This design was run with a modified .lib file in place of the original IHP SG13G2 PDK's. Gate delays, capacitances and power were changed (see the excerpt below), so these are not the results of the original IHP SG13G2. The PDK's .lef, .gds and wire RC files are unchanged.

[src/rtl/voter_pkg.sv]
// Shared types and helpers for the TMR fault voter: population count,
// counter sizing and the per-bit majority decision.
package voter_pkg;

    localparam int MAX_VOTERS = 15;
    localparam int PC_W       = 5;

    typedef struct packed {
        logic tie;
        logic val;
    } maj_t;

    function automatic logic [PC_W-1:0] popcount(input logic [MAX_VOTERS:0] v);
        logic [PC_W-1:0] n;
        n = '0;
        for (int i = 0; i <= MAX_VOTERS; i++) n = n + PC_W'(v[i]);
        return n;
    endfunction

    function automatic int cnt_width(input int thresh);
        return $clog2(thresh + 1);
    endfunction

    // Compare 2*ones against the active count so even quorums can tie.
    function automatic maj_t maj_bit(input logic [PC_W-1:0] ones,
                                     input logic [PC_W-1:0] active);
        maj_t m;
        logic [PC_W:0] twice;
        logic [PC_W:0] act;
        twice = {ones, 1'b0};
        act   = {1'b0, active};
        m.val = (twice > act);
        m.tie = (twice == act);
        return m;
    endfunction

endpackage

[src/rtl/voter_health_cnt.sv]
// Per-voter consecutive-disagreement counter with a sticky mask bit.
module voter_health_cnt
    import voter_pkg::*;
#(
    parameter int FAULT_THRESH = 3
) (
    input  logic clk,
    input  logic rst_n,
    input  logic en,
    input  logic disagree,
    input  logic clear,
    output logic masked,
    output logic newly_masked
);

    localparam int CNT_W = cnt_width(FAULT_THRESH);
    localparam logic [CNT_W-1:0] LAST = CNT_W'(FAULT_THRESH - 1);
    localparam logic [CNT_W-1:0] SAT  = CNT_W'(FAULT_THRESH);

    logic [CNT_W-1:0] cnt;

    // Clear wins over the health update of a coincident sample.
    assign newly_masked = en & ~clear & ~masked & disagree & (cnt == LAST);

    always_ff @(posedge clk or negedge rst_n) begin
        if (!rst_n) begin
            cnt    <= '0;
            masked <= 1'b0;
        end else if (clear) begin
            cnt    <= '0;
            masked <= 1'b0;
        end else if (en && !masked) begin
            if (disagree) begin
                if (cnt != SAT) cnt <= cnt + 1'b1;
                if (cnt == LAST) masked <= 1'b1;
            end else begin
                cnt <= '0;
            end
        end
    end

endmodule

[src/rtl/tmr_fault_voter.sv]
// Registered N-way bitwise majority voter; voters that keep disagreeing
// with the result are masked out and the quorum shrinks accordingly.
module tmr_fault_voter
    import voter_pkg::*;
#(
    parameter int N_VOTERS     = 5,
    parameter int W            = 4,
    parameter int FAULT_THRESH = 3
) (
    input  logic                  clk,
    input  logic                  rst_n,
    input  logic                  in_valid,
    input  logic [N_VOTERS*W-1:0] votes,
    input  logic                  clear_faults,
    output logic                  out_valid,
    output logic [W-1:0]          result,
    output logic [W-1:0]          tie,
    output logic                  no_quorum,
    output logic [N_VOTERS-1:0]   disagree,
    output logic [N_VOTERS-1:0]   fault_mask,
    output logic                  fault_new
);

    logic [N_VOTERS-1:0] active;
    logic [N_VOTERS-1:0] newly;
    logic [N_VOTERS-1:0] dis_c;
    logic [W-1:0]        res_c;
    logic [W-1:0]        tie_c;
    logic [PC_W-1:0]     act_cnt;
    logic                quorum;

    assign active  = ~fault_mask;
    assign act_cnt = popcount(16'(active));
    assign quorum  = (act_cnt != '0);

    for (genvar b = 0; b < W; b++) begin : g_bit
        logic [N_VOTERS-1:0] col;
        maj_t                m;
        always_comb begin
            col = '0;
            for (int i = 0; i < N_VOTERS; i++) col[i] = votes[i*W + b] & active[i];
        end
        assign m        = maj_bit(popcount(16'(col)), act_cnt);
        assign res_c[b] = quorum & m.val;
        assign tie_c[b] = quorum & m.tie;
    end

    for (genvar i = 0; i < N_VOTERS; i++) begin : g_voter
        // Tied bits carry no verdict, so they are excluded from disagreement.
        assign dis_c[i] = quorum & active[i] & (|((votes[i*W +: W] ^ res_c) & ~tie_c));

        voter_health_cnt #(.FAULT_THRESH(FAULT_THRESH)) u_health (
            .clk          (clk),
            .rst_n        (rst_n),
            .en           (in_valid & quorum),
            .disagree     (dis_c[i]),
            .clear        (clear_faults),
            .masked       (fault_mask[i]),
            .newly_masked (newly[i])
        );
    end

    always_ff @(posedge clk or negedge rst_n) begin
        if (!rst_n) begin
            out_valid <= 1'b0;
            result    <= '0;
            tie       <= '0;
            no_quorum <= 1'b0;
            disagree  <= '0;
            fault_new <= 1'b0;
        end else begin
            out_valid <= in_valid;
            fault_new <= |newly;
            if (in_valid) begin
                result    <= res_c;
                tie       <= tie_c;
                no_quorum <= ~quorum;
                disagree  <= dis_c;
            end
        end
    end

endmodule

[config.mk]
export PLATFORM = ihp-sg13g2
export DESIGN_NAME = tmr_fault_voter
export DESIGN_NICKNAME = d
export VERILOG_FILES = /design/src/rtl/voter_pkg.sv /design/src/rtl/voter_health_cnt.sv /design/src/rtl/tmr_fault_voter.sv
export SDC_FILE = /design/constraint.sdc
export NUM_CORES = 1
export LEC_CHECK = 0
export BUFFER_PORTS_ARGS = -buffer_cell sg13g2_buf_2
export CORE_UTILIZATION = 55
export DETAILED_ROUTE_END_ITERATION = 8
export LIB_FILES = /design/modified/sg13g2_stdcell_typ_1p20V_25C.lib
export PLACE_DENSITY = 0.76
export SYNTH_ARGS = -nofsm -noshare
export SYNTH_HDL_FRONTEND = slang
export SYNTH_HIERARCHICAL = 1
export SYNTH_SLANG_ARGS = --single-unit
[constraint.sdc]
create_clock -name clk -period 4.6 [get_ports clk]
set_input_delay 0.69 -clock clk [delete_from_list [all_inputs] [get_ports clk]]
set_output_delay 0.69 -clock clk [all_outputs]
set_load 0.02 [all_outputs]
[ihp-sg13g2_excerpts/config.mk]
# From ihp-sg13g2/config.mk (excerpt)
# The design's config.mk overrides what is set with ?=.
export DONT_USE_CELLS += \
sg13g2_lgcp_1 \
sg13g2_sighold \
sg13g2_slgcp_1 \
sg13g2_dfrbp_2
export MIN_ROUTING_LAYER    ?= Metal2
export MAX_ROUTING_LAYER    ?= Metal5
[ihp-sg13g2_excerpts/tech.lef]
# From ihp-sg13g2/lef/sg13g2_tech.lef (excerpt)
LAYER Metal1
  TYPE ROUTING ;
  DIRECTION HORIZONTAL ;
  PITCH 0.42 ;
  WIDTH 0.16 ;
END Metal1
LAYER Metal2
  TYPE ROUTING ;
  DIRECTION VERTICAL ;
  PITCH 0.48 ;
  WIDTH 0.20 ;
END Metal2
LAYER Metal3
  TYPE ROUTING ;
  DIRECTION HORIZONTAL ;
  PITCH 0.42 ;
  WIDTH 0.20 ;
END Metal3
LAYER Metal4
  TYPE ROUTING ;
  DIRECTION VERTICAL ;
  PITCH 0.48 ;
  WIDTH 0.20 ;
END Metal4
LAYER Metal5
  TYPE ROUTING ;
  DIRECTION HORIZONTAL ;
  PITCH 0.42 ;
  WIDTH 0.20 ;
END Metal5
# From ihp-sg13g2/lef/sg13g2_stdcell.lef (excerpt)
SITE CoreSite
  CLASS CORE ;
  SIZE 0.48 BY 3.78 ;
END CoreSite
[ihp-sg13g2_excerpts/setRC.tcl]
# From ihp-sg13g2/setRC.tcl (excerpt)
# kohm/um and pF/um, for estimates until the routed wires are extracted.
set_layer_rc -layer Metal2 -resistance 2.53519E-03 -capacitance 1.69121E-04
set_layer_rc -layer Metal3 -resistance 1.54329E-03 -capacitance 1.82832E-04
set_layer_rc -layer Metal4 -resistance 6.31424E-04 -capacitance 1.66454E-04
set_layer_rc -layer Metal5 -resistance 6.84051E-04 -capacitance 8.57431E-05
set_wire_rc -signal -resistance 2.07259E-03 -capacitance 1.73072E-04
set_wire_rc -clock -resistance 2.48603E-03 -capacitance 1.44812E-04
[ihp-sg13g2_excerpts/modified/cells.lib]
/* modified .lib (not the original values) */
/* Excerpt of the modified library that the flow read. It holds, for a selection of cell families,
   the type with the most total area after synthesis (run 1). It also covers part of the worst setup
   path after layout (run 1). Some of that path's arcs have their delay table, with only the index
   points near the path's slews and loads. Further tables are examples, with their first few index
   points only. Everything else is left out. */
/* /design/modified/sg13g2_stdcell_typ_1p20V_25C.lib (modified) */
library (sg13g2_stdcell_typ_1p20V_25C) {
  delay_model : table_lookup;
  capacitive_load_unit (1,pf);
  leakage_power_unit : "1pW";
  time_unit : "1ns";
  voltage_unit : "1V";
  nom_voltage : 1.2;
  power_lut_template (POWER_7x7ds1) {
    variable_1 : input_transition_time;
    variable_2 : total_output_net_capacitance;
  }
  lu_table_template (TIMING_DELAY_7x7ds1) {
    variable_1 : input_net_transition;
    variable_2 : total_output_net_capacitance;
  }
  power_lut_template (passive_POWER_7x1ds1) {
    variable_1 : input_transition_time;
  }
  cell (sg13g2_a21oi_1) {
    area : 9.072;
    cell_leakage_power : 212.927;
    pin (Y) {
      direction : "output";
      function : "!((A1*A2)+B1)";
      timing () {
        related_pin : "A2";
        timing_sense : negative_unate;
        timing_type : combinational;
        cell_rise (TIMING_DELAY_7x7ds1) {
          index_1 ("0.0186, 0.0966");
          index_2 ("0.001, 0.0234, 0.039");
          values ( \
            "0.0587917, 0.199503, 0.296174", \
            "0.0889432, 0.235012, 0.331834" \
          );
        }
      }
      internal_power () {
        related_pin : "B1";
        rise_power (POWER_7x7ds1) {
          index_1 ("0.0186, 0.0966, 0.174");
          index_2 ("0.001, 0.0234, 0.039");
          values ( \
            "0.00251345, 0.00301494, 0.00296867", \
            "0.00244683, 0.00273601, 0.00278984", \
            "0.00261942, 0.00265021, 0.0027169" \
          );
        }
      }
    }
    pin (A1) {
      direction : "input";
      capacitance : 0.00340573;
    }
    pin (A2) {
      direction : "input";
      capacitance : 0.00344592;
    }
    pin (B1) {
      direction : "input";
      capacitance : 0.00325247;
    }
  }
  cell (sg13g2_and2_1) {
    area : 9.072;
    cell_leakage_power : 284.853;
    pin (X) {
      direction : "output";
      function : "(A*B)";
    }
    pin (A) {
      direction : "input";
      capacitance : 0.00292394;
    }
    pin (B) {
      direction : "input";
      capacitance : 0.00291654;
    }
  }
  cell (sg13g2_and4_1) {
    area : 14.5152;
    pin (X) {
      direction : "output";
      function : "(A*B*C*D)";
      timing () {
        related_pin : "C";
        timing_sense : positive_unate;
        timing_type : combinational;
        cell_fall (TIMING_DELAY_7x7ds1) {
          index_1 ("0.0186, 0.0966");
          index_2 ("0.001, 0.0234");
          values ( \
            "0.0686078, 0.123703", \
            "0.105018, 0.160837" \
          );
        }
      }
    }
    pin (A) {
      direction : "input";
      capacitance : 0.00272524;
    }
    pin (B) {
      direction : "input";
      capacitance : 0.00287016;
    }
    pin (C) {
      direction : "input";
      capacitance : 0.00286487;
    }
    pin (D) {
      direction : "input";
      capacitance : 0.00287402;
    }
  }
  cell (sg13g2_buf_1) {
    area : 7.2576;
    pin (X) {
      direction : "output";
      function : "A";
      timing () {
        related_pin : "A";
        timing_sense : positive_unate;
        timing_type : combinational;
        cell_fall (TIMING_DELAY_7x7ds1) {
          index_1 ("0.0966, 0.174");
          index_2 ("0.0234, 0.039, 0.0648");
          values ( \
            "0.116552, 0.14521, 0.19231", \
            "0.13404, 0.162788, 0.210014" \
          );
        }
      }
    }
    pin (A) {
      direction : "input";
      capacitance : 0.00289714;
    }
  }
  cell (sg13g2_buf_2) {
    area : 9.072;
    cell_leakage_power : 295.918;
    pin (X) {
      direction : "output";
      function : "A";
    }
    pin (A) {
      direction : "input";
      capacitance : 0.00335265;
    }
  }
  cell (sg13g2_dfrbpq_1) {
    area : 48.9888;
    cell_leakage_power : 643.25;
    pin (Q) {
      direction : "output";
      function : "IQ";
      timing () {
        related_pin : "CLK";
        timing_sense : non_unate;
        timing_type : rising_edge;
        cell_fall (TIMING_DELAY_7x7ds1) {
          index_1 ("0.0186, 0.0966");
          index_2 ("0.0234, 0.039, 0.0648");
          values ( \
            "0.179841, 0.209609, 0.258739", \
            "0.212294, 0.242179, 0.291283" \
          );
        }
      }
    }
    pin (CLK) {
      direction : "input";
      capacitance : 0.00304665;
      internal_power () {
        rise_power (passive_POWER_7x1ds1) {
          index_1 ("0.0186, 0.0966");
          values ( \
            "0.0115991, 0.0111935" \
          );
        }
      }
    }
    pin (D) {
      direction : "input";
      capacitance : 0.00156158;
    }
    pin (RESET_B) {
      direction : "input";
      capacitance : 0.00559533;
    }
    ff (IQ,IQN) {
      clear : "RESET_B'";
      clocked_on : "CLK";
      next_state : "D";
    }
  }
  cell (sg13g2_inv_1) {
    area : 5.4432;
    cell_leakage_power : 102.065;
    pin (Y) {
      direction : "output";
      function : "!(A)";
      timing () {
        related_pin : "A";
        timing_sense : negative_unate;
        timing_type : combinational;
        cell_rise (TIMING_DELAY_7x7ds1) {
          index_1 ("0.0186, 0.0966");
          index_2 ("0.001, 0.0234");
          values ( \
            "0.0131614, 0.054334", \
            "0.0254934, 0.0815226" \
          );
        }
      }
    }
    pin (A) {
      direction : "input";
      capacitance : 0.0028101;
    }
  }
  cell (sg13g2_mux2_1) {
    area : 18.144;
    cell_leakage_power : 576.433;
    pin (X) {
      direction : "output";
      function : "(!S*A0)+(S*A1)";
      timing () {
        related_pin : "A0";
        timing_sense : positive_unate;
        timing_type : combinational;
        cell_rise (TIMING_DELAY_7x7ds1) {
          index_1 ("0.0186, 0.0966");
          index_2 ("0.001, 0.0234");
          values ( \
            "0.0536561, 0.101618", \
            "0.0777754, 0.125964" \
          );
        }
      }
    }
    pin (A0) {
      direction : "input";
      capacitance : 0.00325324;
    }
    pin (A1) {
      direction : "input";
      capacitance : 0.00337499;
    }
    pin (S) {
      direction : "input";
      capacitance : 0.00590886;
    }
  }
  cell (sg13g2_nand2b_1) {
    area : 9.072;
    cell_leakage_power : 173.634;
    pin (Y) {
      direction : "output";
      function : "!(!A_N*B)";
    }
    pin (A_N) {
      direction : "input";
      capacitance : 0.00217491;
    }
    pin (B) {
      direction : "input";
      capacitance : 0.00293461;
    }
  }
  cell (sg13g2_nand3_1) {
    area : 9.072;
    pin (Y) {
      direction : "output";
      function : "!(A*B*C)";
      timing () {
        related_pin : "A";
        timing_sense : negative_unate;
        timing_type : combinational;
        cell_fall (TIMING_DELAY_7x7ds1) {
          index_1 ("0.0966, 0.174");
          index_2 ("0.001, 0.0234");
          values ( \
            "0.0756685, 0.236618", \
            "0.0933402, 0.275039" \
          );
        }
      }
    }
    pin (A) {
      direction : "input";
      capacitance : 0.00279338;
    }
    pin (B) {
      direction : "input";
      capacitance : 0.00291921;
    }
    pin (C) {
      direction : "input";
      capacitance : 0.00288979;
    }
  }
  cell (sg13g2_nor2_1) {
    area : 7.2576;
    cell_leakage_power : 152.579;
    pin (Y) {
      direction : "output";
      function : "!(A+B)";
      internal_power () {
        related_pin : "B";
        rise_power (POWER_7x7ds1) {
          index_1 ("0.0186, 0.0966");
          index_2 ("0.001, 0.0234, 0.039");
          values ( \
            "0.00240467, 0.00285444, 0.00285714", \
            "0.00231487, 0.00258177, 0.00262" \
          );
        }
      }
    }
    pin (A) {
      direction : "input";
      capacitance : 0.0040137;
    }
    pin (B) {
      direction : "input";
      capacitance : 0.00385316;
    }
  }
  cell (sg13g2_nor4_1) {
    area : 10.8864;
    pin (Y) {
      direction : "output";
      function : "!(A+B+C+D)";
      timing () {
        related_pin : "C";
        timing_sense : negative_unate;
        timing_type : combinational;
        cell_fall (TIMING_DELAY_7x7ds1) {
          index_1 ("0.174, 0.3294");
          index_2 ("0.001, 0.0234");
          values ( \
            "0.0770207, 0.165672", \
            "0.0998641, 0.221073" \
          );
        }
      }
    }
    pin (A) {
      direction : "input";
      capacitance : 0.00394251;
    }
    pin (B) {
      direction : "input";
      capacitance : 0.00396396;
    }
    pin (C) {
      direction : "input";
      capacitance : 0.00392348;
    }
    pin (D) {
      direction : "input";
      capacitance : 0.00373902;
    }
  }
  cell (sg13g2_o21ai_1) {
    area : 9.072;
    cell_leakage_power : 160.833;
    pin (Y) {
      direction : "output";
      function : "!((A1+A2)*B1)";
      timing () {
        related_pin : "A1";
        timing_sense : negative_unate;
        timing_type : combinational;
        cell_rise (TIMING_DELAY_7x7ds1) {
          index_1 ("0.0186, 0.0966, 0.174");
          index_2 ("0.001, 0.0234, 0.039");
          values ( \
            "0.046789, 0.156539, 0.231689", \
            "0.0667438, 0.179222, 0.25457", \
            "0.0797188, 0.198635, 0.274259" \
          );
        }
      }
    }
    pin (A1) {
      direction : "input";
      capacitance : 0.00380985;
    }
    pin (A2) {
      direction : "input";
      capacitance : 0.00377488;
    }
    pin (B1) {
      direction : "input";
      capacitance : 0.00362688;
    }
  }
  cell (sg13g2_or2_1) {
    area : 9.072;
    cell_leakage_power : 271.152;
    pin (X) {
      direction : "output";
      function : "(A+B)";
      timing () {
        related_pin : "A";
        timing_sense : positive_unate;
        timing_type : combinational;
        cell_rise (TIMING_DELAY_7x7ds1) {
          index_1 ("0.0186, 0.0966");
          index_2 ("0.001, 0.0234");
          values ( \
            "0.0518574, 0.112554", \
            "0.086048, 0.147226" \
          );
        }
      }
    }
    pin (A) {
      direction : "input";
      capacitance : 0.00266625;
    }
    pin (B) {
      direction : "input";
      capacitance : 0.00248089;
    }
  }
  cell (sg13g2_xnor2_1) {
    area : 14.5152;
    cell_leakage_power : 237.616;
    pin (Y) {
      direction : "output";
      function : "!(A^B)";
      timing () {
        related_pin : "A";
        timing_sense : non_unate;
        timing_type : combinational;
        cell_rise (TIMING_DELAY_7x7ds1) {
          index_1 ("0.0186, 0.0966");
          index_2 ("0.001, 0.0234");
          values ( \
            "0.0375333, 0.128626", \
            "0.0565371, 0.150822" \
          );
        }
      }
    }
    pin (A) {
      direction : "input";
      capacitance : 0.00708346;
    }
    pin (B) {
      direction : "input";
      capacitance : 0.00641127;
    }
  }
}
The following results are with the modified .lib, not the original.
# Word-level counts from Yosys, hierarchy flattened
# Cells that the tools add are included.
dict set report word_totals {
  wordCells 220
  out_inout_bits 21
  input_bits 24
  ff_bits 31
}
dict set report op_classes {
  n_reduce_logical 42
  add_sub_neg 25
  n_bitwise 74
  n_lt_le_gt_ge 4
  eq_ne 19
  mux 40
}
# op count
set ops {}
lappend ops {{$and A1 B1 Y1} 55}
lappend ops {{$mux W2} 20}
lappend ops {{$reduce_bool A2 Y1} 15}
lappend ops {{$add A4 B1 Y5} 5}
lappend ops {{$eq A6 B5 Y1} 4}
lappend ops {{$gt A6 B5 Y1} 4}
lappend ops {{$add A3 B1 Y4} 5}
lappend ops {{$and A4 B4 Y4} 5}
lappend ops {{$mux W1} 20}
lappend ops {{$reduce_or A4 Y1} 5}
lappend ops {{$xor A4 B4 Y4} 5}
lappend ops {{$add A2 B1 Y3} 5}
lappend ops {{$ne A3 B3 Y1 const B} 5}
lappend ops {{$reduce_and A3 Y1} 5}
lappend ops {{$add A1 B1 Y2} 5}
lappend ops {{$add A2 B1 Y2 const B} 5}
lappend ops {{$eq A2 B2 Y1 const B} 5}
lappend ops {{$ne A2 B2 Y1 const B} 5}
lappend ops {{$reduce_and A2 Y1} 5}
lappend ops {{$not A1 Y1} 7}
lappend ops {{$logic_and A1 B1 Y1} 5}
lappend ops {{$logic_not A1 Y1} 5}
lappend ops {{$not A5 Y5} 1}
lappend ops {{$reduce_bool A5 Y1} 1}
lappend ops {{other kinds (2)} 2}

# Logic depth before layout (Yosys ltp)
# Gate-level depths: netlist (run 1).
dict set report depth {
  word_depth 15
  ltp_mapped 16
  depth_no_buf 13
}

# Cells and area by module
# Netlist (run 1), hierarchy kept.
# mod cells_each seq_area_each_um2 instances area_per_inst_um2
set modules_own_cells {}
lappend modules_own_cells {tmr_fault_voter 327 783.8 1 3974.8}
lappend modules_own_cells {voter_health_cnt 18 147.0 5 277.6}

# Least setup slack after synthesis (run 1)
# No wires, ideal clock.
dict set report synth_timing {
  kind {input to register}
  start {input votes[1]}
  end {register fault_new}
  slack_ps 2122
  t_arrival_ps 2371
  n_path_buf 0
  cell_stages 13
  required_time_ps 4493
  setup_ps 107
  cell_sequence {nor2b_2 xnor2_1 nand4_1 and3_1 a221oi_1 a21oi_2 a22oi_1 and4_1 a21oi_1 nand2_1 nor4_1 nor4_1 nand2b_1}
}
dict set report synth_via {
  elab_chain_len 14
  word_cells_on_any_way 41
  classes_between {add/sub: 4; order compare: 1; eq/ne: 1; bitwise: 29; reduce/logical: 6}
}
# element line_no
set synth_rtl {}
lappend synth_rtl {{start, declared} tmr_fault_voter.sv:13} ;# input logic [N_VOTERS*W-1:0] votes,
lappend synth_rtl {{$and A1 B1 Y1 (*)} tmr_fault_voter.sv:41} ;# for (int i = 0; i < N_VOTERS; i++) col[i] = votes[i*W + b] & active[i];
lappend synth_rtl {{$add A1 B1 Y2 (*)} voter_pkg.sv:16} ;# for (int i = 0; i <= MAX_VOTERS; i++) n = n + PC_W'(v[i]);
lappend synth_rtl {{$add A2 B1 Y3 (*)} voter_pkg.sv:16}
lappend synth_rtl {{$add A3 B1 Y4 (*)} voter_pkg.sv:16}
lappend synth_rtl {{$add A4 B1 Y5 (*)} voter_pkg.sv:16}
lappend synth_rtl {{$gt A6 B5 Y1 or $eq A6 B5 Y1 (tied branches)} {voter_pkg.sv:32, voter_pkg.sv:33}}
lappend synth_rtl {{$and A1 B1 Y1 (on tied branches)} {tmr_fault_voter.sv:44, tmr_fault_voter.sv:45}}
lappend synth_rtl {{$xor A4 B4 Y4 or $not A4 Y4 (tied branches)} tmr_fault_voter.sv:50} ;# assign dis_c[i] = quorum & active[i] & (|((votes[i*W +: W] ^ res_c) & ~tie_c));
lappend synth_rtl {{$and A4 B4 Y4 (*)} tmr_fault_voter.sv:50}
lappend synth_rtl {{$reduce_or A4 Y1 (*)} tmr_fault_voter.sv:50}
lappend synth_rtl {{$and A1 B1 Y1 (*)} tmr_fault_voter.sv:50}
lappend synth_rtl {{net dis_c[3]} tmr_fault_voter.sv:26} ;# logic [N_VOTERS-1:0] dis_c;
lappend synth_rtl {{$and A1 B1 Y1 (*) (2 in series)} voter_health_cnt.sv:23} ;# assign newly_masked = en & ~clear & ~masked & disagree & (cnt == LAST);
lappend synth_rtl {{net newly[3]} tmr_fault_voter.sv:25} ;# logic [N_VOTERS-1:0] newly;
lappend synth_rtl {{$reduce_or A5 Y1 (*)} tmr_fault_voter.sv:73} ;# fault_new <= |newly;
lappend synth_rtl {{end signal, assigned} tmr_fault_voter.sv:73}
lappend synth_rtl {{end, declared} tmr_fault_voter.sv:21} ;# output logic fault_new
# Mark *: on every way through the listed nets, which the timed path passes. The rest lies on a longest branch.
# A chain may end at the register's enable or synchronous reset.

# Worst setup path after layout (run 1)
dict set report layout_timing {
  start {register g_voter[3].u_health.masked}
  end {register fault_new}
}
dict set report layout_via {
  elab_chain_len 13
  word_cells_on_any_way 77
  classes_between {add/sub: 10; order compare: 4; eq/ne: 4; bitwise: 52; reduce/logical: 7}
}
# element line_no
set layout_rtl {}
lappend layout_rtl {{start, declared} voter_health_cnt.sv:12} ;# output logic masked,
lappend layout_rtl {{start signal, assigned} voter_health_cnt.sv:28} ;# masked <= 1'b0;
lappend layout_rtl {{start signal, assigned} voter_health_cnt.sv:31} ;# masked <= 1'b0;
lappend layout_rtl {{start signal, assigned} voter_health_cnt.sv:35} ;# if (cnt == LAST) masked <= 1'b1;
lappend layout_rtl {{$not A5 Y5 (*)} tmr_fault_voter.sv:32} ;# assign active = ~fault_mask;
lappend layout_rtl {{$and A1 B1 Y1} tmr_fault_voter.sv:41}
lappend layout_rtl {{$add A3 B1 Y4} voter_pkg.sv:16}
lappend layout_rtl {{$add A4 B1 Y5} voter_pkg.sv:16}
lappend layout_rtl {{$gt A6 B5 Y1 or $eq A6 B5 Y1 (tied branches)} {voter_pkg.sv:32, voter_pkg.sv:33}}
lappend layout_rtl {{$and A1 B1 Y1 (on tied branches)} {tmr_fault_voter.sv:44, tmr_fault_voter.sv:45}}
lappend layout_rtl {{$xor A4 B4 Y4 or $not A4 Y4 (tied branches)} tmr_fault_voter.sv:50}
lappend layout_rtl {{$and A4 B4 Y4} tmr_fault_voter.sv:50}
lappend layout_rtl {{$reduce_or A4 Y1} tmr_fault_voter.sv:50}
lappend layout_rtl {{$and A1 B1 Y1 (*)} tmr_fault_voter.sv:50}
lappend layout_rtl {{net dis_c[1]} tmr_fault_voter.sv:26}
lappend layout_rtl {{$and A1 B1 Y1 (*) (2 in series)} voter_health_cnt.sv:23}
lappend layout_rtl {{net newly[1]} tmr_fault_voter.sv:25}
lappend layout_rtl {{$reduce_or A5 Y1 (*)} tmr_fault_voter.sv:73}
# Marked as above.

# The excerpt's cells in the synthesized netlist (run 1)
# cell_type count total_area_um2
set synth_cells_by_type {}
lappend synth_cells_by_type {dfrbpq_1 31 1518.7}
lappend synth_cells_by_type {a21oi_1 42 381.0}
lappend synth_cells_by_type {nor2_1 39 283.0}
lappend synth_cells_by_type {xnor2_1 19 275.8}
lappend synth_cells_by_type {nand2b_1 29 263.1}
lappend synth_cells_by_type {mux2_1 14 254.0}
lappend synth_cells_by_type {o21ai_1 25 226.8}
lappend synth_cells_by_type {inv_1 28 152.4}
lappend synth_cells_by_type {nand3_1 16 145.2}
lappend synth_cells_by_type {nor4_1 12 130.6}
lappend synth_cells_by_type {and2_1 8 72.6}
lappend synth_cells_by_type {or2_1 7 63.5}
lappend synth_cells_by_type {and4_1 4 58.1}
lappend synth_cells_by_type {buf_2 6 54.4}
lappend synth_cells_by_type {buf_1 5 36.3}
lappend synth_cells_by_type {{other types (18)} 132 1447.4}
lappend synth_cells_by_type {total 417 5362.8}

# Worst setup path after layout (run 1), arc by arc
# Extracted parasitics: loads include the wires, and delays are computed at the effective capacitance, not at the whole load.
dict set report layout_launch {
  kind {register to register}
  launch_clk_at_ns 0.1788
}
# cell_type arc edges input_wire_delay_ns input_slew_ns load_cap_pF arc_delay_ns out_arrival_ns
set layout_path_arcs {}
lappend layout_path_arcs {dfrbpq_1 {CLK to Q} {rise to fall} 0.0000 0.0301 0.0485 0.2320 0.4108}
lappend layout_path_arcs {buf_1 {A to X} {fall to fall} 0.0009 0.1317 0.0395 0.1535 0.5652}
lappend layout_path_arcs {nor3_2 {A to Y} {fall to rise} 0.0010 0.1049 0.0130 0.1526 0.7188}
lappend layout_path_arcs {a21oi_1 {A2 to Y} {rise to fall} 0.0001 0.1214 0.0140 0.1506 0.8695}
lappend layout_path_arcs {nor2_1 {B to Y} {fall to rise} 0.0001 0.1121 0.0330 0.2676 1.1372}
lappend layout_path_arcs {buf_1 {A to X} {rise to rise} 0.0006 0.2861 0.0340 0.1828 1.3207}
lappend layout_path_arcs {nand3_1 {A to Y} {rise to fall} 0.0007 0.1193 0.0117 0.1605 1.4819}
lappend layout_path_arcs {a221oi_1 {A2 to Y} {fall to rise} 0.0002 0.1392 0.0267 0.4192 1.9013}
lappend layout_path_arcs {nand2_1 {B to Y} {rise to fall} 0.0004 0.4130 0.0048 0.1396 2.0413}
lappend layout_path_arcs {and4_1 {C to X} {fall to fall} 0.0000 0.0924 0.0117 0.1295 2.1708}
lappend layout_path_arcs {a21oi_1 {A2 to Y} {fall to rise} 0.0002 0.0459 0.0232 0.2107 2.3816}
lappend layout_path_arcs {nand2_1 {A to Y} {rise to fall} 0.0003 0.2300 0.0063 0.1168 2.4987}
lappend layout_path_arcs {nor4_1 {C to Y} {fall to rise} 0.0001 0.0867 0.0105 0.2344 2.7331}
lappend layout_path_arcs {nor4_1 {C to Y} {rise to fall} 0.0002 0.2333 0.0034 0.0965 2.8299}
lappend layout_path_arcs {nand2b_1 {B to Y} {fall to rise} 0.0000 0.0639 0.0018 0.0481 2.8780}
dict set report layout_capture {
  t_arrival_ns 2.8780
  required_time_ns 4.6777
  slack_ns 1.7997
}

The following results are with the modified .lib, not the original.
==> results of run 1 <==
[path summary, 6_finish.rpt]
kind | end | slack [ns] | from | cells after the start
max | fault_new | 1.80 | g_voter[3].u_health/masked | 14
min | tie[2] | 0.24 | tie[2] | 2
max reg2reg | fault_new | 1.80 | g_voter[3].u_health/masked | 14
min reg2reg | tie[2] | 0.24 | tie[2] | 2
max in group asynchronous | out_valid | 3.43 | rst_n | 3
min in group asynchronous | g_voter[4].u_health/cnt[1] | 0.71 | rst_n | 1
[power breakdown]
group	switching, µW	internal (µW)
combinational	152	135
clock	65.8	129
sequential	15.9	420
total	233	684
[layer usage]
metal | part of all wire (%) | vias up | GRT usage, %
Metal5 | 0.23 | - | 0
Metal4 | 5.7 | 9 | 0.1839
Metal3 | 45 | 138 | 15.16
Metal2 | 49 | 1543 | 23.59
Metal1 | - | 1641 | -
[final cells by class]
| class | instances | area share, % |
|---|---|---|
| inverters | 28 | 2.566 |
| clock buffers | 10 | 2.353 |
| flip-flops and latches | 31 | 25.57 |
| multi-input cells | 344 | 59.61 |
| repair buffers | 70 | 9.899 |
[synthesized netlist by cell type]
library cell  number  area, µm²
a21o_1             6      76.20
or4_1              2      29.03
mux2_1            14      254.0
a221oi_1          15      217.7
buf_8              2      47.17
a21oi_1           42      381.0
nor3_1            14      127.0
xor2_1             1      14.52
inv_1             28      152.4
nand3b_1           7      88.91
dfrbpq_1          31       1519
nor2b_2           12      152.4
xnor2_1           19      275.8
nand2_1           25      181.4
o21ai_1           25      226.8
nor2_1            39      283.0
and2_1             8      72.58
nor2b_1           16      145.2
nand2_2            1      10.89
buf_2              6      54.43
and3_1             3      38.10
buf_1              5      36.29
nand2b_1          29      263.1
a21oi_2            1      14.52
nand3_1           16      145.2
nand4_1           10      108.9
a22oi_1           14      151.9
nor3_2             1      16.33
or3_1              1      12.70
nor4_1            12      130.6
or2_1              7      63.50
buf_4              1      14.52
and4_1             4      58.06
[cell usage in the layout, fill, tap and decap left out, drive strengths merged]
master   n
a21o     6
a21oi   43
a221oi  15
a22oi   14
and2     8
and3     3
and4     4
buf     80
dfrbpq  31
inv     28
mux2    14
nand2   26
nand2b  29
nand3   16
nand3b   7
nand4   10
nor2    39
nor2b   28
nor3    15
nor4    12
o21ai   25
or2      7
or3      1
or4      2
xnor2   19
xor2     1
[stage by stage]
stage	utilization [%]	cells	worst slack, ns	hold slack, ns	area (µm²)
after floorplan	-	417	2.122	0.2600	5363
after global placement	62.36	473	1.677	0.2252	5799
after detailed placement	62.36	473	1.657	0.2290	5799
after CTS	63.86	483	1.831	0.2369	5939
after global routing	63.86	483	1.482	0.2524	5939
final	63.86	483	1.800	0.2369	5939
[kinds of logic (layout without fill, tap and decap cells)]
group | after synthesis | in the layout | synth area share, %
DFF | 31 | 31 | 28.32
muxes | 14 | 14 | 4.737
AOI/OAI and AO/OA | 103 | 103 | 19.92
buffers and inverters | 42 | 108 | 5.684
xor gates and xnor gates | 20 | 20 | 5.413
and+or+nand+nor | 207 | 207 | 35.93
[flip-flops by register name, indices dropped and copies added (netlist names)]
signal / count
g_voter.u_health/cnt: 10
disagree: 5
g_voter.u_health/masked: 5
result: 4
tie: 4
fault_new: 1
no_quorum: 1
out_valid: 1
[worst min-delay path: stages (launching register included)]
cell	delay, ns
dfrbpq_1	0.15
inv_1	0.02
o21ai_1	0.03
==> results.py, run 1 <==
metrics = {
    "status": {
        "status": "complete, no violations",
    },
    "clock_tree": {
        "numCtsBuffers": 9,
        "cts_hold_buffers": 0,
        "clk_pin_slew_ns": 0.03,
        "clock_latency_ns": 0.18,
        "cts_resized": 0,
        "cts_post_setup_buffers_inserted": 0,
        "clkSinkCount": 31,
        "clock-root-buffer": "buf_4",
        "cts_tree": "done",
        "clock_path_buffers": 2,
        "htreeDepth": 3,
    },
    "final_layout": {
        "regArea_um2": 1519,
        "syn2layout_area_growth_pct": 10.72,
        "nets": 508,
        "fillers": 541,
        "multi_input_area_um2": 3540,
        "diodes": 0,
        "drive_above_1_share_pct": 14.29,
    },
    "drt": {
        "wl_metal3_um": 5360,
        "ant_nets": 0,
        "routed-wl-metal4_um": 689,
        "avgRoutedWirePerCell_um": 24.83,
        "drtIter0Drc": 249,
        "firstDrtPassIters": 5,
        "vias_per_cell": 6.896,
        "num_vias": 3331,
        "wl_metal2_um": 5917,
        "wirelength_um": 12000,
        "drc_errors": 0,
    },
    "worst_setup_path": {
        "path_cells": "buf_1 > nor3_2 > a21oi_1 > nor2_1 > buf_1 > nand3_1 > a221oi_1 > nand2_1 > and4_1 > a21oi_1 > nand2_1 > nor4_1 > nor4_1 > nand2b_1",
        "path_class": "reg -> reg",
        "path_max_fanout": 7,
        "cp_data_required_time_ns": 4.68,
        "crit_path_start_kind": "flop",
        "cp.arrival_ns": 2.88,
        "cpLargestDelayFamily": "simple AND/OR/NAND/NOR gates",
        "slowest_stage": "a221oi_1",
        "crit_buf_inv": 2,
        "crit_path_max_incr_delay_ns": 0.42,
        "endpoint_kind": "flop",
    },
    "flow_run": {
        "maxCapViolCount": 0,
    },
    "power": {
        "power_uw": 917.3,
        "power_density_nw_per_um2": 154.5,
        "max-vdd-ir-drop_mv": 2.241,
        "leakage_uw": 0.3003,
    },
    "timing": {
        "fin_tns_setup_ns": 0,
        "post-route-min-period_ns": 2.800,
        "fin_skew_ns": 0.003326,
        "max-slew-margin-rel_pct": 80.21,
        "worst_pin_slew_ns": 0.4963,
        "hold_viol": 0,
        "drv_fanout": 0,
        "fmax_ghz": 0.3571,
        "slew_violations": 0,
        "setup_viol": 0,
        "min_period_over_period_pct": 60.88,
        "rsz0062_at_grt": "false",
    },
    "global_routing": {
        "antenna_found_initial": 0,
        "grt.total_usage_pct": 9.487,
        "grt_pass1_vias": 3217,
        "grt_pass1_wl_um": 19680,
        "grt_max_degree": 9,
        "grt.overflow.total": 0,
    },
    "die": {
        "num_rows": 25,
        "coreArea_um2": 9299,
        "dieArea_um2": 17890,
        "initial_core_util_pct": 57.68,
        "taps": 0,
        "ios": 45,
        "dieWidth_um": 133.8,
        "die_h_um": 133.8,
    },
    "placement": {
        "gp_congestion": 0.4894,
        "hpwl_um": 9863,
        "portBuffers": 44,
    },
    "yosys": {
        "syn_area_um2": 5363,
        "netlist_instances": 417,
        "synth_area_per_cell_um2": 12.86,
        "ys_seq_elements": 31,
        "ys_types": 33,
        "syn-num-nets": 441,
        "yosysWarningCount": 8,
        "ys_seq_area_share_pct": 28.32,
    },
    "worst_hold_path": {
        "hp-class": "reg -> reg",
    },
}
Power figures use the tool's default switching activity.
==> run 2: changes to the inputs <==
--- a/config.mk
+++ b/config.mk
@@ -6,10 +6,10 @@
 export NUM_CORES = 1
 export LEC_CHECK = 0
 export BUFFER_PORTS_ARGS = -buffer_cell sg13g2_buf_2
-export CORE_UTILIZATION = 55
+export CORE_UTILIZATION = 54
 export DETAILED_ROUTE_END_ITERATION = 8
 export LIB_FILES = /design/modified/sg13g2_stdcell_typ_1p20V_25C.lib
-export PLACE_DENSITY = 0.76
+export PLACE_DENSITY = 0.78
 export SYNTH_ARGS = -nofsm -noshare
 export SYNTH_HDL_FRONTEND = slang
 export SYNTH_HIERARCHICAL = 1
==> constraint.sdc (replaced) <==
create_clock -name clk -period 2.5 [get_ports clk]
set_input_delay 0.375 -clock clk [delete_from_list [all_inputs] [get_ports clk]]
set_output_delay 0.375 -clock clk [all_outputs]
set_load 0.02 [all_outputs]
The following results are with the modified .lib, not the original.
==> results.py, run 2 (same netlist as run 1, synthesis figures left out) <==
metrics = {
    "status": {
        "status": "complete, no violations",
    },
    "clock_tree": {
        "clock_latency_ns": 0.19,
        "clock-root-buffer": "buf_4",
        "clk_pin_slew_ns": 0.03,
        "cts_hold_buffers": 0,
        "clock_path_buffers": 2,
        "clkSinkCount": 31,
        "cts_tree": "done",
        "htreeDepth": 3,
        "numCtsBuffers": 9,
    },
    "worst_hold_path": {
        "hp-class": "reg -> reg",
        "holdPathStages": 2,
    },
    "global_routing": {
        "grt_pass1_vias": 3269,
        "metal4_usage_pct": 0.3622,
        "grt.overflow.total": 0,
        "grt_pass1_wl_um": 19970,
        "antenna_found_initial": 0,
        "top_usage_layer": "Metal2",
        "metal3_usage_pct": 15.34,
        "grt.total_usage_pct": 9.568,
        "metal2_usage_pct": 23.52,
        "grt_max_degree": 9,
    },
    "die": {
        "dieWidth_um": 134.7,
        "die_h_um": 134.7,
        "taps": 0,
        "coreArea_um2": 9390,
        "initial_core_util_pct": 57.12,
        "ios": 45,
        "num_rows": 25,
        "dieArea_um2": 18130,
    },
    "drt": {
        "avgRoutedWirePerCell_um": 25.18,
        "vias_per_cell": 6.640,
        "drc_errors": 0,
        "firstDrtPassIters": 4,
        "num_vias": 3393,
        "ant_nets": 0,
        "wirelength_um": 12870,
        "drtIter0Drc": 279,
    },
    "final_layout": {
        "nets": 536,
        "fillers": 492,
        "stdcell_count": 511,
        "final_cell_mix": "buf_1 (50), buf_2 (49), a21oi_1 (41)",
        "layout.cells.most_common": "buf_1",
        "syn2layout_area_growth_pct": 15.22,
        "drive_above_1_share_pct": 15.07,
        "diodes": 0,
        "reg_top3": "g_voter.u_health/cnt: 10 flops, disagree: 5 flops, g_voter.u_health/masked: 5 flops",
        "largest_reg_flops": 10,
        "regMostFlops": "g_voter.u_health/cnt",
    },
    "power": {
        "leakage_uw": 0.3039,
        "max-vdd-ir-drop_mv": 3.278,
        "power_density_nw_per_um2": 281.1,
    },
    "timing": {
        "rsz0062_at_grt": "false",
        "min_period_over_period_pct": 92.09,
        "worst_pin_slew_ns": 0.3053,
        "drv_fanout": 0,
        "post-route-min-period_ns": 2.302,
        "hold_viol": 0,
        "slew_violations": 0,
        "setup_viol": 0,
        "fin_skew_ns": 0.006805,
        "max-slew-margin-rel_pct": 87.83,
        "fin_tns_setup_ns": 0,
        "fmax_ghz": 0.4344,
    },
    "worst_setup_path": {
        "reg2reg_depth": 15,
        "path_max_fanout": 8,
        "crit_path_start_kind": "flop",
        "path_class": "reg -> reg",
        "endpoint_kind": "flop",
        "cp_data_required_time_ns": 2.58,
        "cp.arrival_ns": 2.38,
    },
    "placement": {
        "placedCellCount": 494,
        "gp_congestion": 0.5072,
        "hpwl_um": 10420,
        "portBuffers": 44,
    },
    "flow_run": {
        "maxCapViolCount": 0,
    },
}
[run 2: cell types whose count changed in the layout (fill, tap and decap cells not counted), sizes merged]
cell / before / now
buf: 80 / 108
[run 2: path summary, 6_finish.rpt]
check | startpoint | to | slack [ns]
hold reg to reg | tie[2] | tie[2] | 0.24
max in group asynchronous | rst_n | tie[1] | 1.65
setup reg to reg | g_voter[4].u_health/masked | fault_new | 0.20
hold / removal | tie[2] | tie[2] | 0.24
setup / recovery | g_voter[4].u_health/masked | fault_new | 0.20
min in group asynchronous | rst_n | g_voter[4].u_health/masked | 0.36
[run 2: critical path, cell delays in order, from the launching register on]
cell and delay, ns:
dfrbpq_1 0.24, buf_1 0.19, nand2b_1 0.21, a22oi_1 0.10
o21ai_1 0.09, nand4_1 0.14, o21ai_1 0.06, a21oi_1 0.16
buf_1 0.13, nand3b_1 0.17, and4_1 0.15, a21oi_1 0.13
nand2_1 0.11, nor4_2 0.18, nor4_1 0.09, nand2b_1 0.05
[run 2: through the flow]
| step | utilization, % | cell area, µm² | setup WS, ns | hold WS (ns) | power (µW) |
|---|---|---|---|---|---|
| global placement | 63.40 | 5953 | 0.1287 | 0.2233 | 1343 |
| detailed placement | 63.40 | 5953 | 0.05048 | 0.2281 | 1355 |
| CTS | 64.89 | 6093 | 0.1061 | 0.2369 | 1719 |
| finish | 65.82 | 6180 | 0.1978 | 0.2357 | 1737 |
| floorplan | - | 5363 | 0.3373 | 0.2600 | 1180 |
| global route | 65.82 | 6180 | 0.004426 | 0.2443 | 1811 |
[run 2: metal layers]
metal / routed length (µm) / part of all wire, %
Metal5: 28 / 0.22
Metal4: 798 / 6.2
Metal2: 6428 / 50
Metal3: 5609 / 44
[run 2: final cells by class]
cell class / count / area (µm²) / share of cell area (%)
repair buffers: 98 / 798.3 / 12.92
inverters: 28 / 152.4 / 2.466
multi-input cells: 344 / 3571 / 57.78
clock buffers: 10 / 139.7 / 2.261
flip-flops and latches: 31 / 1519 / 24.57
[run 2: timing repair]
action | CTS | global route
setup endpoints to repair | 0 | 2
gates resized for setup | 0 | 5
setup buffers | 0 | 7
[run 2: report_power, final]
| group | switching, µW | internal [µW] |
|---|---|---|
| Combinational | 297 | 276 |
| Sequential | 30.6 | 773 |
| Clock | 124 | 237 |
